<file path="config.mk">
export PLATFORM = ihp-sg13g2
export DESIGN_NAME = usr_deser_flat
export DESIGN_NICKNAME = d
export VERILOG_FILES = /design/src/rtl/usr_deser_if.sv /design/src/rtl/usr_deser.sv /design/src/flat_wrapper.sv
export SDC_FILE = /design/constraint.sdc
export NUM_CORES = 1
export LEC_CHECK = 0
export BUFFER_PORTS_ARGS = -buffer_cell sg13g2_buf_4
export CORE_AREA = 25 25 88 91
export CTS_CLUSTER_DIAMETER = 80
export CTS_CLUSTER_SIZE = 6
export DETAILED_ROUTE_END_ITERATION = 16
export DIE_AREA = 0 0 113 116
export GPL_TIMING_DRIVEN = 0
export PLACE_DENSITY = 0.7
export SETUP_SLACK_MARGIN = 0.4
export SLEW_MARGIN = 20
export SYNTH_ARGS = -nofsm -noshare
export SYNTH_HDL_FRONTEND = slang
export SYNTH_SLANG_ARGS = --single-unit
export TNS_END_PERCENT = 30
</file>
<file path="constraint.sdc">
create_clock -name wb_clk_i -period 1.1 [get_ports wb_clk_i]
set_input_delay 0.055 -clock wb_clk_i [delete_from_list [all_inputs] [get_ports wb_clk_i]]
set_output_delay 0.055 -clock wb_clk_i [all_outputs]
set_load 0.1 [all_outputs]
</file>
<file path="src/rtl/usr_deser_if.sv">
// Bundles the serial input, control and word-output handshake of usr_deser.
// The deserializer connects through the slave modport; its driver uses master.
interface usr_deser_if #(
    parameter int WIDTH = 4
);
    logic             ser_in;
    logic             ser_valid;
    logic [1:0]       dir;
    logic             clr;
    logic [WIDTH-1:0] word_o;
    logic             word_valid;
    logic             word_ready;
    logic             overrun;
    logic             parity_err;
    logic             busy;

    modport master (
        output ser_in, ser_valid, dir, clr, word_ready,
        input  word_o, word_valid, overrun, parity_err, busy
    );

    modport slave (
        input  ser_in, ser_valid, dir, clr, word_ready,
        output word_o, word_valid, overrun, parity_err, busy
    );
endinterface

</file>
<file path="src/rtl/usr_deser.sv">
// Serial-to-parallel receiver with a one-entry valid/ready output register.
// Optional feature macro: PARITY_CHECK_EN (adds a trailing even-parity bit per word).
module usr_deser #(
    parameter int WIDTH = 4,
    parameter int CNT_W = 3
) (
    input  logic        wb_clk_i,
    input  logic        wb_rst_i,
    usr_deser_if.slave  bus
);

`ifdef PARITY_CHECK_EN
    typedef enum logic [1:0] {ST_IDLE = 2'd0, ST_SHIFT = 2'd1, ST_PAR = 2'd2} state_t;
`else
    typedef enum logic [1:0] {ST_IDLE = 2'd0, ST_SHIFT = 2'd1} state_t;
`endif

    localparam logic [1:0] DIR_MSB   = 2'b10;
    localparam logic [1:0] DIR_LSB   = 2'b01;
    localparam logic [1:0] DIR_ABORT = 2'b11;

    state_t             state_r, state_nxt_s;
    logic [WIDTH-1:0]   shreg_r, shreg_nxt_s;
    logic [CNT_W-1:0]   bit_cnt_r, bit_cnt_nxt_s;
    logic [1:0]         dir_q_r, dir_q_nxt_s;
    logic [WIDTH-1:0]   word_r;
    logic               word_valid_r;
    logic               overrun_r;
    logic               parity_err_r;
    logic               busy_r;
    logic               bit_ok_s;
    logic               complete_s;
    logic [WIDTH-1:0]   done_word_s;
    logic               perr_s;

    function automatic logic [WIDTH-1:0] shift_in(input logic [WIDTH-1:0] s,
                                                  input logic [1:0] d,
                                                  input logic b);
        logic [WIDTH-1:0] r;
        if (d == DIR_MSB) begin
            r = {s[WIDTH-2:0], b};
        end else begin
            r = {b, s[WIDTH-1:1]};
        end
        return r;
    endfunction

`ifdef PARITY_CHECK_EN
    function automatic logic even_par(input logic [WIDTH-1:0] d);
        return ^d;
    endfunction
`endif

    assign bit_ok_s = bus.ser_valid && ((bus.dir == DIR_MSB) || (bus.dir == DIR_LSB));

    // Next-state logic: bit acceptance, abort, clear and word completion
    always_comb begin
        state_nxt_s   = state_r;
        shreg_nxt_s   = shreg_r;
        bit_cnt_nxt_s = bit_cnt_r;
        dir_q_nxt_s   = dir_q_r;
        complete_s    = 1'b0;
        done_word_s   = shreg_r;
        perr_s        = 1'b0;
        if (bus.clr) begin
            state_nxt_s   = ST_IDLE;
            shreg_nxt_s   = {WIDTH{1'b0}};
            bit_cnt_nxt_s = {CNT_W{1'b0}};
        end else begin
            case (state_r)
                ST_IDLE: begin
                    if (bit_ok_s) begin
                        shreg_nxt_s   = shift_in(shreg_r, bus.dir, bus.ser_in);
                        dir_q_nxt_s   = bus.dir;
                        bit_cnt_nxt_s = CNT_W'(1);
                        state_nxt_s   = ST_SHIFT;
                    end else begin
                        state_nxt_s = ST_IDLE;
                    end
                end
                ST_SHIFT: begin
                    if (bus.dir == DIR_ABORT) begin
                        shreg_nxt_s   = {WIDTH{1'b0}};
                        bit_cnt_nxt_s = {CNT_W{1'b0}};
                        state_nxt_s   = ST_IDLE;
                    end else if (bit_ok_s) begin
                        shreg_nxt_s = shift_in(shreg_r, dir_q_r, bus.ser_in);
                        if (bit_cnt_r == CNT_W'(WIDTH - 1)) begin
`ifdef PARITY_CHECK_EN
                            bit_cnt_nxt_s = CNT_W'(WIDTH);
                            state_nxt_s   = ST_PAR;
`else
                            complete_s    = 1'b1;
                            done_word_s   = shift_in(shreg_r, dir_q_r, bus.ser_in);
                            bit_cnt_nxt_s = {CNT_W{1'b0}};
                            state_nxt_s   = ST_IDLE;
`endif
                        end else begin
                            bit_cnt_nxt_s = bit_cnt_r + CNT_W'(1);
                        end
                    end else begin
                        state_nxt_s = ST_SHIFT;
                    end
                end
`ifdef PARITY_CHECK_EN
                ST_PAR: begin
                    if (bus.dir == DIR_ABORT) begin
                        shreg_nxt_s   = {WIDTH{1'b0}};
                        bit_cnt_nxt_s = {CNT_W{1'b0}};
                        state_nxt_s   = ST_IDLE;
                    end else if (bit_ok_s) begin
                        complete_s    = 1'b1;
                        done_word_s   = shreg_r;
                        perr_s        = even_par(shreg_r) ^ bus.ser_in;
                        bit_cnt_nxt_s = {CNT_W{1'b0}};
                        state_nxt_s   = ST_IDLE;
                    end else begin
                        state_nxt_s = ST_PAR;
                    end
                end
`endif
                default: begin
                    state_nxt_s   = ST_IDLE;
                    shreg_nxt_s   = {WIDTH{1'b0}};
                    bit_cnt_nxt_s = {CNT_W{1'b0}};
                end
            endcase
        end
    end

    // State, shift register and one-entry output register
    always_ff @(posedge wb_clk_i) begin
        if (wb_rst_i) begin
            state_r      <= ST_IDLE;
            shreg_r      <= {WIDTH{1'b0}};
            bit_cnt_r    <= {CNT_W{1'b0}};
            dir_q_r      <= 2'b00;
            word_r       <= {WIDTH{1'b0}};
            word_valid_r <= 1'b0;
            overrun_r    <= 1'b0;
            parity_err_r <= 1'b0;
            busy_r       <= 1'b0;
        end else begin
            state_r   <= state_nxt_s;
            shreg_r   <= shreg_nxt_s;
            bit_cnt_r <= bit_cnt_nxt_s;
            dir_q_r   <= dir_q_nxt_s;
            busy_r    <= (state_nxt_s != ST_IDLE);
            // A pending word that is being consumed frees the slot for a new one
            if (complete_s) begin
                if (!word_valid_r || bus.word_ready) begin
                    word_r       <= done_word_s;
                    word_valid_r <= 1'b1;
                    parity_err_r <= perr_s;
                end else begin
                    overrun_r <= 1'b1;
                end
            end else if (word_valid_r && bus.word_ready) begin
                word_valid_r <= 1'b0;
            end else begin
                word_valid_r <= word_valid_r;
            end
            if (bus.clr) begin
                overrun_r <= 1'b0;
            end
        end
    end

    assign bus.word_o     = word_r;
    assign bus.word_valid = word_valid_r;
    assign bus.overrun    = overrun_r;
    assign bus.parity_err = parity_err_r;
    assign bus.busy       = busy_r;

endmodule

</file>
<file path="src/flat_wrapper.sv">
// flat-port wrapper written by rule: the top's interface ports become plain ports
module usr_deser_flat 
#(
    parameter int WIDTH = 4,
    parameter int CNT_W = 3
)
  (wb_clk_i, wb_rst_i, bus_ser_in, bus_ser_valid, bus_dir, bus_clr, bus_word_ready, bus_word_o, bus_word_valid, bus_overrun, bus_parity_err, bus_busy);
  usr_deser_if #(.WIDTH(WIDTH)) bus_i ();
  input  logic wb_clk_i;
  input  logic wb_rst_i;
  input wire logic [$bits(bus_i.ser_in)-1:0] bus_ser_in;
  input wire logic [$bits(bus_i.ser_valid)-1:0] bus_ser_valid;
  input wire logic [$bits(bus_i.dir)-1:0] bus_dir;
  input wire logic [$bits(bus_i.clr)-1:0] bus_clr;
  input wire logic [$bits(bus_i.word_ready)-1:0] bus_word_ready;
  output wire logic [$bits(bus_i.word_o)-1:0] bus_word_o;
  output wire logic [$bits(bus_i.word_valid)-1:0] bus_word_valid;
  output wire logic [$bits(bus_i.overrun)-1:0] bus_overrun;
  output wire logic [$bits(bus_i.parity_err)-1:0] bus_parity_err;
  output wire logic [$bits(bus_i.busy)-1:0] bus_busy;
  assign bus_i.ser_in = bus_ser_in;
  assign bus_i.ser_valid = bus_ser_valid;
  assign bus_i.dir = bus_dir;
  assign bus_i.clr = bus_clr;
  assign bus_i.word_ready = bus_word_ready;
  assign bus_word_o = bus_i.word_o;
  assign bus_word_valid = bus_i.word_valid;
  assign bus_overrun = bus_i.overrun;
  assign bus_parity_err = bus_i.parity_err;
  assign bus_busy = bus_i.busy;
  usr_deser #(.WIDTH(WIDTH), .CNT_W(CNT_W)) u_core (.wb_clk_i(wb_clk_i), .wb_rst_i(wb_rst_i), .bus(bus_i));
endmodule
</file>
==> impl_metrics.py, run 1 <==
metrics = {
    "run_status": {
        "outcome": "complete, no violations",
    },
    "critical_path": {
        "cp.required_ps": 1170,
        "crit_path_start": "u_core.state_r[0]",
        "cp_data_arrival_time_ps": 1050,
        "crit_type": "reg2reg",
        "end_kind": "flop",
        "rr_startpoint": "u_core.state_r[0]",
        "start_kind": "flop",
        "path_max_fanout": 7,
    },
    "placed_design": {
        "place_area_um2": 2270,
        "globalplace.congestion": 0.488,
        "hpwl_mm": 2.76,
        "preCtsSetupSlack_ps": -89.6,
        "portBuffers": 13,
    },
    "floorplan": {
        "row_count": 17,
        "die-height_um": 116,
        "die_area_um2": 13100,
        "n_tap_cell": 0,
        "core_um2": 4010,
        "fp.dieW_um": 113,
        "initial_core_util_pct": 47.5,
        "io_pins": 16,
    },
    "clock_network": {
        "cts_buffer_depth": 2,
        "cts.clk_slew.worst_paths_ps": 50,
        "insertion_delay_ps": 190,
        "cts.sinks": 16,
        "cts_made_buffers": 5,
        "cts_tree": "built",
        "cts_root_buf": "buf_2",
        "htree_num_levels": 2,
    },
    "timing": {
        "fin_crit_sh_pct": 89.0,
        "layout_min_cycle_time_ps": 979,
        "final.setup.worst_slack_ps": 121,
        "hold_viol_final": 0,
        "tightest_slew_ps": 269,
        "setup_viol": 0,
        "rsz0062_at_grt": "true",
        "fmax_mhz": 1020,
        "relSlewSlack_pct": 89.3,
        "skew_ps": 6.45,
        "slew_viol_final": 0,
        "drv_fanout": 0,
    },
    "detailed_routing": {
        "wire_per_inst_um": 20.5,
        "drtAntennaViolNets": 0,
        "vias": 992,
        "drt_iter0_markers": 91,
        "drc": 0,
        "routed_wl_mm": 3.72,
        "viasPerCell": 5.48,
        "drtPass1Iterations": 4,
    },
    "cells_and_area": {
        "areaGrowthSynthToFinish_pct": 32.6,
        "n_antenna_cell": 0,
        "layout-drive-gt1-share_pct": 19.9,
        "fillerInstances": 218,
        "fin_area_um2": 2530,
        "seqCellArea_um2": 787,
        "num-nets-final": 189,
        "multi_input_area_um2": 965,
    },
    "pwr": {
        "p_int_uw": 994,
        "p_sw_uw": 224,
        "clkPwrFrac_pct": 20.0,
        "powerDensity_nw_per_um2": 482,
        "seqPwrFrac_pct": 65.9,
        "sw_frac_of_total_pct": 18.4,
        "vdd_drop_max_mv": 3.94,
        "p_leak_nw": 107,
        "p_comb_share_pct": 14.1,
    },
    "yosys": {
        "yosys.area.top_type": "dfrbpq_1",
        "synth.most_common_cell": "dfrbpq_1",
        "ys.flop_type": "dfrbpq_1",
        "syn_area_um2": 1910,
        "synth_warnings": 1,
        "avgSynthCellArea_um2": 15.1,
        "synthTopCellsByArea": "dfrbpq_1 (41%), a21o_1 (7.3%), mux2_1 (5.7%), o21ai_1 (5.2%), a21oi_1 (4.8%)",
        "ys_seq_elements": 16,
        "synth_top_area_share_pct": 41.1,
        "yosys-top-cells-count": "dfrbpq_1 (16), a21o_1 (11), inv_1 (11), o21ai_1 (11), a21oi_1 (10)",
        "synth_cell_types": 28,
        "ys_seq_area_share_pct": 41.1,
        "synth_cells": 126,
    },
    "global_route": {
        "grt_pass1_vias": 1008,
        "grt.total_usage_pct": 4.28,
        "use_metal2_pct": 11.3,
        "grt_pass1_wl_mm": 6.22,
        "top_usage_layer": "Metal2",
        "gr-total-overflow": 0,
        "metal4_usage_pct": 0,
        "gr-usage-metal3_pct": 6.33,
        "antenna_found_initial": 0,
        "grt_max_degree": 9,
    },
    "run": {
        "cap_violations": 0,
    },
    "min_path": {
        "hold_start": "bus_word_ready",
        "hp-class": "in2reg",
    },
}
==> timing repair <==
action | 4_1_cts | 5_1_grt
setup buffers | 8 | 5
pin swaps | 4 | 4
endpoints found under the setup margin | 16 | 17
hold endpoints to repair | 1 | 0
gates cloned | 0 | 0
gates resized for setup | 9 | 1
hold buffers | 1 | 0
==> flip-flops by register name (all words and copies together), names as in the netlist <==
register	flops
u_core.bus.word_o	4
u_core.shreg_r	4
u_core.bit_cnt_r	3
u_core.dir_q_r	2
u_core.bus.overrun	1
u_core.bus.word_valid	1
u_core.state_r	1
==> stage by stage <==
step	utilization (%)	hold WS, ps	TNS, ps	total power, mW	instances
finish	63.0	111	0	1.22	181
global route	63.0	111	0	1.27	181
CTS	61.6	98.4	0	1.22	176
floorplan	-	202	0	0.913	141
detailed placement	56.5	187	-629	0.954	160
global placement	55.4	259	0	0.947	154
==> layout make-up <==
class / count / area share [%]
multi-input combinational: 90 / 38.2
sequential: 16 / 31.2
timing repair buffer: 33 / 16.7
tie: 17 / 4.89
buffer: 7 / 4.31
clock buffer: 7 / 2.37
inverter: 11 / 2.37
==> power by group through the flow <==
| stage | sequential, mW | clock [mW] | combinational [mW] |
|---|---|---|---|
| 2_1_floorplan | 0.818 | 0 | 0.0956 |
| 3_3_place_gp | 0.816 | 0 | 0.131 |
| 3_5_place_dp | 0.816 | 0 | 0.138 |
| 4_1_cts | 0.802 | 0.258 | 0.162 |
| 5_1_grt | 0.802 | 0.288 | 0.185 |
| 6_report | 0.803 | 0.244 | 0.171 |
==> metal layers <==
layer | share of wire (%) | vias to the layer above | routed length [µm]
Metal5 | 0 | - | 0
Metal4 | 3.5 | 0 | 130
Metal3 | 40 | 24 | 1500
Metal2 | 56 | 431 | 2080
Metal1 | - | 537 | -
==> worst paths after layout <==
check	end	slack, ps	cells after the start
max reg2reg	u_core.shreg_r[0]	120	7
min	u_core.bus.word_valid	110	4
max	u_core.shreg_r[0]	120	7
min reg2reg	u_core.bit_cnt_r[2]	270	2
==> critical path: stages, from the launching register on <==
cell and delay (ps):
dfrbpq_2 210, mux2_2 140, mux2_1 150, buf_8 100
buf_16 70, buf_1 70, o21ai_1 80, a21oi_1 40
==> cells in the final DEF, fill, tap and decap left out, types with 3 or more instances in the layout <==
cell type / n
nor2_1: 5
dfrbpq_1: 14
a21oi_1: 10
and2_1: 5
buf_8: 3
buf_1: 17
o21ai_1: 11
inv_1: 11
nand2b_1: 5
nand3_1: 5
mux2_1: 6
nand3b_1: 3
a21o_1: 11
buf_4: 13
nor3_1: 3
a221oi_1: 3
buf_2: 11
tiehi: 16
nand2_1: 9
nor2b_1: 4
==> cell families (layout without fill, tap and decap cells) <==
family | count (synthesis) | after routing | share of synthesized area (%)
compound gates | 36 | 36 | 20.2
xor+xnor | 1 | 1 | 0.762
buf+inv | 18 | 58 | 8.00
flops | 16 | 16 | 41.1
mux | 7 | 7 | 6.76
other cells | 2 | 17 | 0.762
simple gates | 46 | 46 | 22.4
(Power assumes the default switching activity.)
==> run 2: changes to the inputs <==
--- a/config.mk
+++ b/config.mk
@@ -15,2 +15,3 @@
 export PLACE_DENSITY = 0.7
+export RECOVER_POWER = 50
 export SETUP_SLACK_MARGIN = 0.4
==> constraint.sdc (replaced) <==
create_clock -name wb_clk_i -period 1.1 [get_ports wb_clk_i]
set_input_delay 0.22 -clock wb_clk_i [delete_from_list [all_inputs] [get_ports wb_clk_i]]
set_output_delay 0.22 -clock wb_clk_i [all_outputs]
set_load 0.1 [all_outputs]
==> run 2 against run 1 <==
Net effect: final area is 1.2% higher; utilization grew 0.77 points; clock skew shrank 0.87 ps; highest routed layer unchanged; maximum frequency decreased by 3.2%; via count increased by 1.6%; setup slack worse by 33 ps; total power is 0.76% higher; die area is the same; combinational power increased by 7%.
==> impl_metrics.py, run 2 (synthesis gave the netlist of run 1 again) <==
metrics = {
    "run_status": {
        "outcome": "complete, no violations",
    },
    "critical_path": {
        "cp.required_ps": 1160,
        "rr_startpoint": "u_core.state_r[0]",
        "rrSetupSlack_ps": 120,
        "reg2reg_to": "u_core.shreg_r[0]",
        "crit_type": "in2reg",
        "path_max_fanout": 8,
        "ff2ff_path_depth": 7,
        "end_kind": "flop",
        "cp_data_arrival_time_ps": 1080,
        "start_kind": "input port",
    },
    "cells_and_area": {
        "fin_cells": 183,
        "layout-drive-gt1-share_pct": 20.2,
        "fin_area_um2": 2560,
        "final_common_cell": "buf_1",
        "n_antenna_cell": 0,
        "final_core_util_pct": 63.8,
        "fillerInstances": 224,
        "multi_input_area_um2": 965,
        "num-nets-final": 191,
        "areaGrowthSynthToFinish_pct": 34.2,
        "seqCellArea_um2": 787,
        "layout_common_cells": "buf_1 (20), buf_2 (16), tiehi (16)",
    },
    "pwr": {
        "p_comb_share_pct": 14.9,
        "vdd_drop_max_mv": 2.58,
        "seqPwrFrac_pct": 65.5,
        "p_int_mw": 1.00,
        "p_leak_nw": 105,
        "powerDensity_nw_per_um2": 480,
        "sw_frac_of_total_pct": 18.2,
        "power_mw": 1.23,
        "clkPwrFrac_pct": 19.7,
        "p_sw_uw": 223,
    },
    "global_route": {
        "grt_pass1_wl_mm": 6.23,
        "grt_pass1_vias": 1024,
        "gr-total-overflow": 0,
        "grt_max_degree": 9,
        "antenna_found_initial": 0,
        "grt.total_usage_pct": 4.31,
    },
    "placed_design": {
        "place_area_um2": 2270,
        "portBuffers": 13,
        "preCtsSetupSlack_ps": -255,
        "hpwl_mm": 2.76,
        "globalplace.congestion": 0.488,
        "placed_cells": 160,
    },
    "floorplan": {
        "core_um2": 4010,
        "row_count": 17,
        "io_pins": 16,
        "fp.dieW_um": 113,
        "die_area_um2": 13100,
        "die-height_um": 116,
        "n_tap_cell": 0,
        "initial_core_util_pct": 47.5,
    },
    "detailed_routing": {
        "drt_iter0_markers": 74,
        "drtAntennaViolNets": 0,
        "drc": 0,
        "drtPass1Iterations": 4,
        "viasPerCell": 5.51,
        "wire_per_inst_um": 20.4,
        "routed_wl_mm": 3.73,
        "vias": 1008,
    },
    "clock_network": {
        "cts_root_buf": "buf_2",
        "cts.clk_slew.worst_paths_ps": 50,
        "cts_tree": "built",
        "cts_buffer_depth": 2,
        "cts_made_buffers": 5,
        "cts.sinks": 16,
        "insertion_delay_ps": 190,
        "cts_hold_buf": 0,
        "htree_num_levels": 2,
    },
    "run": {
        "cap_violations": 0,
    },
    "min_path": {
        "hp-class": "in2reg",
        "hold_depth": 2,
        "hold_start": "wb_rst_i",
        "hold_end": "u_core.bus.word_o[2]",
    },
    "timing": {
        "final.setup.worst_slack_ps": 88.0,
        "fin_crit_sh_pct": 92.0,
        "fmax_mhz": 988,
        "rsz0062_at_grt": "true",
        "setup_viol": 0,
        "layout_min_cycle_time_ps": 1010,
        "relSlewSlack_pct": 83.2,
        "fin_setup_tns_ps": 0,
        "tightest_slew_ps": 422,
        "slew_viol_final": 0,
        "hold_viol_final": 0,
        "fin_hold_ws_ps": 149,
        "skew_ps": 5.57,
        "drv_fanout": 0,
    },
}
run 2: changes by cell type in the layout (fill, tap and decap cells not counted):
cell	previous run	this run
nor2_2	0	2
buf_2	11	16
buf_4	13	7
buf_1	17	20
nor3_2	2	1
dlygate4sd3_1	1	0
nor3_1	3	4
buf_8	3	2
buf_16	2	4
nor2_1	5	3
run 2: repair_timing:
item	in CTS	in global routing
pin swaps	7	8
setup buffers	13	3
resized for setup	17	4
setup endpoints to repair	23	23
run 2: final cells by class:
class	count	share of cell area [%]
inverter	11	2.34
buffer	7	4.26
clock buffer	7	2.34
multi-input combinational	90	37.8
sequential	16	30.8
timing repair buffer	35	17.7
tie	17	4.83
run 2: how the worst max path moves through the flow:
stage                                  from                   end
after floorplan           u_core.state_r[0]     u_core.shreg_r[1]
after global placement           bus_dir[1]  u_core.bus.word_o[0]
after detailed placement         bus_dir[1]  u_core.bus.word_o[1]
after CTS                 u_core.state_r[0]   u_core.bit_cnt_r[1]
after global routing             bus_dir[1]  u_core.bus.word_o[0]
final                            bus_dir[1]  u_core.bus.word_o[0]
run 2: per-layer routing:
metal	part of all wire [%]	up-vias	wire length, µm	track usage [%]
Metal5	0	-	0	0
Metal4	2.9	0	108	0
Metal3	41	18	1530	6.44
Metal2	56	445	2100	11.3
Metal1	-	545	-	-
run 2: power groups by stage:
stage | Sequential [mW] | Clock, mW | Combinational (mW)
4_1_cts | 0.802 | 0.258 | 0.179
2_1_floorplan | 0.818 | 0 | 0.0956
3_5_place_dp | 0.816 | 0 | 0.138
5_1_grt | 0.802 | 0.288 | 0.198
3_3_place_gp | 0.816 | 0 | 0.131
6_report | 0.803 | 0.241 | 0.183
run 2: worst max-delay path, stage by stage:
cell,delay [ps]
buf_16,60
buf_16,70
buf_16,70
xnor2_1,100
nor3_1,160
buf_1,200
a21o_1,140
a21oi_1,50
==> run 3: changes to the inputs <==
- CORE_AREA: 25 25 88 91 -> 35 35 98 101
- DIE_AREA: 0 0 113 116 -> 0 0 133 136
==> run 3 against run 2 <==
Net effect: first-iteration DRC count did not move; setup slack improved by 47 ps; largest cell class unchanged; critical endpoint is now u_core.shreg_r[2]; largest power group unchanged; flip-flop and latch count did not move; clock skew rose by 3.2 ps; die area rose by 38%; non-clock buffer count rose by 2.
==> impl_metrics.py, run 3 (synthesis gave the netlist of run 1 again) <==
metrics = {
    "pwr": {
        "seqPwrFrac_pct": 65.1,
        "power_mw": 1.24,
        "clkPwrFrac_pct": 19.4,
        "p_int_mw": 1.01,
        "powerDensity_nw_per_um2": 474,
        "p_comb_share_pct": 15.5,
        "p_sw_uw": 226,
        "p_leak_nw": 89.7,
        "vdd_drop_max_mv": 5.86,
        "sw_frac_of_total_pct": 18.3,
    },
    "min_path": {
        "hp-class": "in2reg",
        "hold_start": "wb_rst_i",
    },
    "placed_design": {
        "globalplace.congestion": 0.474,
        "hpwl_mm": 2.83,
        "placed_cells": 160,
        "place_area_um2": 2270,
        "portBuffers": 13,
    },
    "cells_and_area": {
        "multi_input_area_um2": 992,
        "final_core_util_pct": 68.5,
        "areaGrowthSynthToFinish_pct": 36.8,
        "fin_cells": 185,
        "num-nets-final": 193,
        "seqCellArea_um2": 787,
        "layout-drive-gt1-share_pct": 20.5,
        "fillerInstances": 202,
        "layout_common_cells": "buf_1 (26), tiehi (16), dfrbpq_1 (14)",
        "n_antenna_cell": 0,
        "final_common_cell": "buf_1",
        "fin_area_um2": 2610,
    },
    "critical_path": {
        "cp.required_ps": 1170,
        "path_max_fanout": 8,
        "rrSetupSlack_ps": 150,
        "reg2reg_to": "u_core.shreg_r[2]",
        "ff2ff_path_depth": 6,
        "end_kind": "flop",
        "start_kind": "input port",
        "crit_type": "in2reg",
        "cp_data_arrival_time_ps": 1040,
        "endpoint": "u_core.shreg_r[2]",
        "rr_startpoint": "u_core.state_r[0]",
        "crit_path_start": "bus_dir[0]",
    },
    "detailed_routing": {
        "wire_per_inst_um": 21.8,
        "drtAntennaViolNets": 0,
        "viasPerCell": 5.55,
        "drt_iter0_markers": 74,
        "drc": 0,
        "drtPass1Iterations": 4,
        "vias": 1026,
        "routed_wl_mm": 4.03,
    },
    "timing": {
        "setup_viol": 0,
        "skew_ps": 8.75,
        "fmax_mhz": 1040,
        "slew_viol_final": 0,
        "layout_min_cycle_time_ps": 965,
        "relSlewSlack_pct": 83.0,
        "tightest_slew_ps": 426,
        "hold_viol_final": 0,
        "fin_hold_ws_ps": 219,
        "drv_fanout": 0,
        "rsz0062_at_grt": "true",
        "fin_crit_sh_pct": 87.8,
    },
    "clock_network": {
        "cts_buffer_depth": 2,
        "cts_root_buf": "buf_2",
        "cts_hold_buf": 0,
        "cts.clk_slew.worst_paths_ps": 50,
        "cts_tree": "built",
        "cts_made_buffers": 5,
        "cts.sinks": 16,
        "insertion_delay_ps": 190,
        "htree_num_levels": 2,
    },
    "run": {
        "cap_violations": 0,
    },
    "global_route": {
        "grt.total_usage_pct": 3.07,
        "use_metal2_pct": 7.30,
        "metal4_usage_pct": 0.254,
        "top_usage_layer": "Metal2",
        "grt_pass1_wl_mm": 6.16,
        "gr-usage-metal3_pct": 5.02,
        "grt_pass1_vias": 1028,
        "gr-total-overflow": 0,
        "grt_max_degree": 9,
        "antenna_found_initial": 0,
    },
    "floorplan": {
        "fp.dieW_um": 133,
        "die_area_um2": 18100,
        "n_tap_cell": 0,
        "row_count": 16,
        "io_pins": 16,
        "core_um2": 3800,
        "initial_core_util_pct": 50.1,
        "die-height_um": 136,
    },
    "run_status": {
        "outcome": "complete, no violations",
    },
}
-- run 3: cell types whose count changed in the layout (fill, tap and decap cells not counted), sizes merged --
cell | previous run | this run
buf | 49 | 51
-- run 3: worst min-delay path by stage --
stage,to,cells past startpoint,slack [ps]
floorplan,u_core.bit_cnt_r[2],2,250
global placement,u_core.bit_cnt_r[2],2,260
detailed placement,u_core.bit_cnt_r[2],2,270
CTS,u_core.dir_q_r[0],4,210
global route,u_core.dir_q_r[0],4,220
finish,u_core.dir_q_r[0],4,220
-- run 3: critical path: stages --
cell	delay, ps
buf_4	70
buf_2	80
buf_2	130
mux2_1	200
buf_8	90
buf_16	70
and2_1	70
a21o_1	100
-- run 3: power by group through the flow --
stage / sequential, mW / combinational, mW / clock [mW]
after detailed placement: 0.815 / 0.138 / 0
final: 0.804 / 0.192 / 0.240
after global placement: 0.815 / 0.132 / 0
after floorplan: 0.818 / 0.0956 / 0
after CTS: 0.803 / 0.182 / 0.251
after global routing: 0.803 / 0.204 / 0.272
-- run 3: layout make-up --
cell class                 instances  share of cell area (%)
multi-input combinational         90                    38.1
tie                               17                    4.74
clock buffer                       7                    2.30
timing repair buffer              37                    18.2
inverter                          11                    2.30
buffer                             7                    4.18
sequential                        16                    30.2
-- run 3: routing by layer --
| metal | up-vias | wire length, µm |
|---|---|---|
| Metal1 | 544 | - |
| Metal5 | - | 0 |
| Metal2 | 453 | 2100 |
| Metal3 | 29 | 1760 |
| Metal4 | 0 | 166 |
-- run 3: metrics by stage --
stage / TNS [ps] / setup WS [ps]
global route: 0 / 108
CTS: 0 / 150
floorplan: 0 / 84.6
global placement: -59.8 / -15.2
detailed placement: -2450 / -230
finish: 0 / 135
-- run 3: timing repair --
action | CTS | global route
endpoints found under the setup margin | 23 | 23
pin swaps | 17 | 9
resized for setup | 18 | 6
setup buffers | 17 | 1
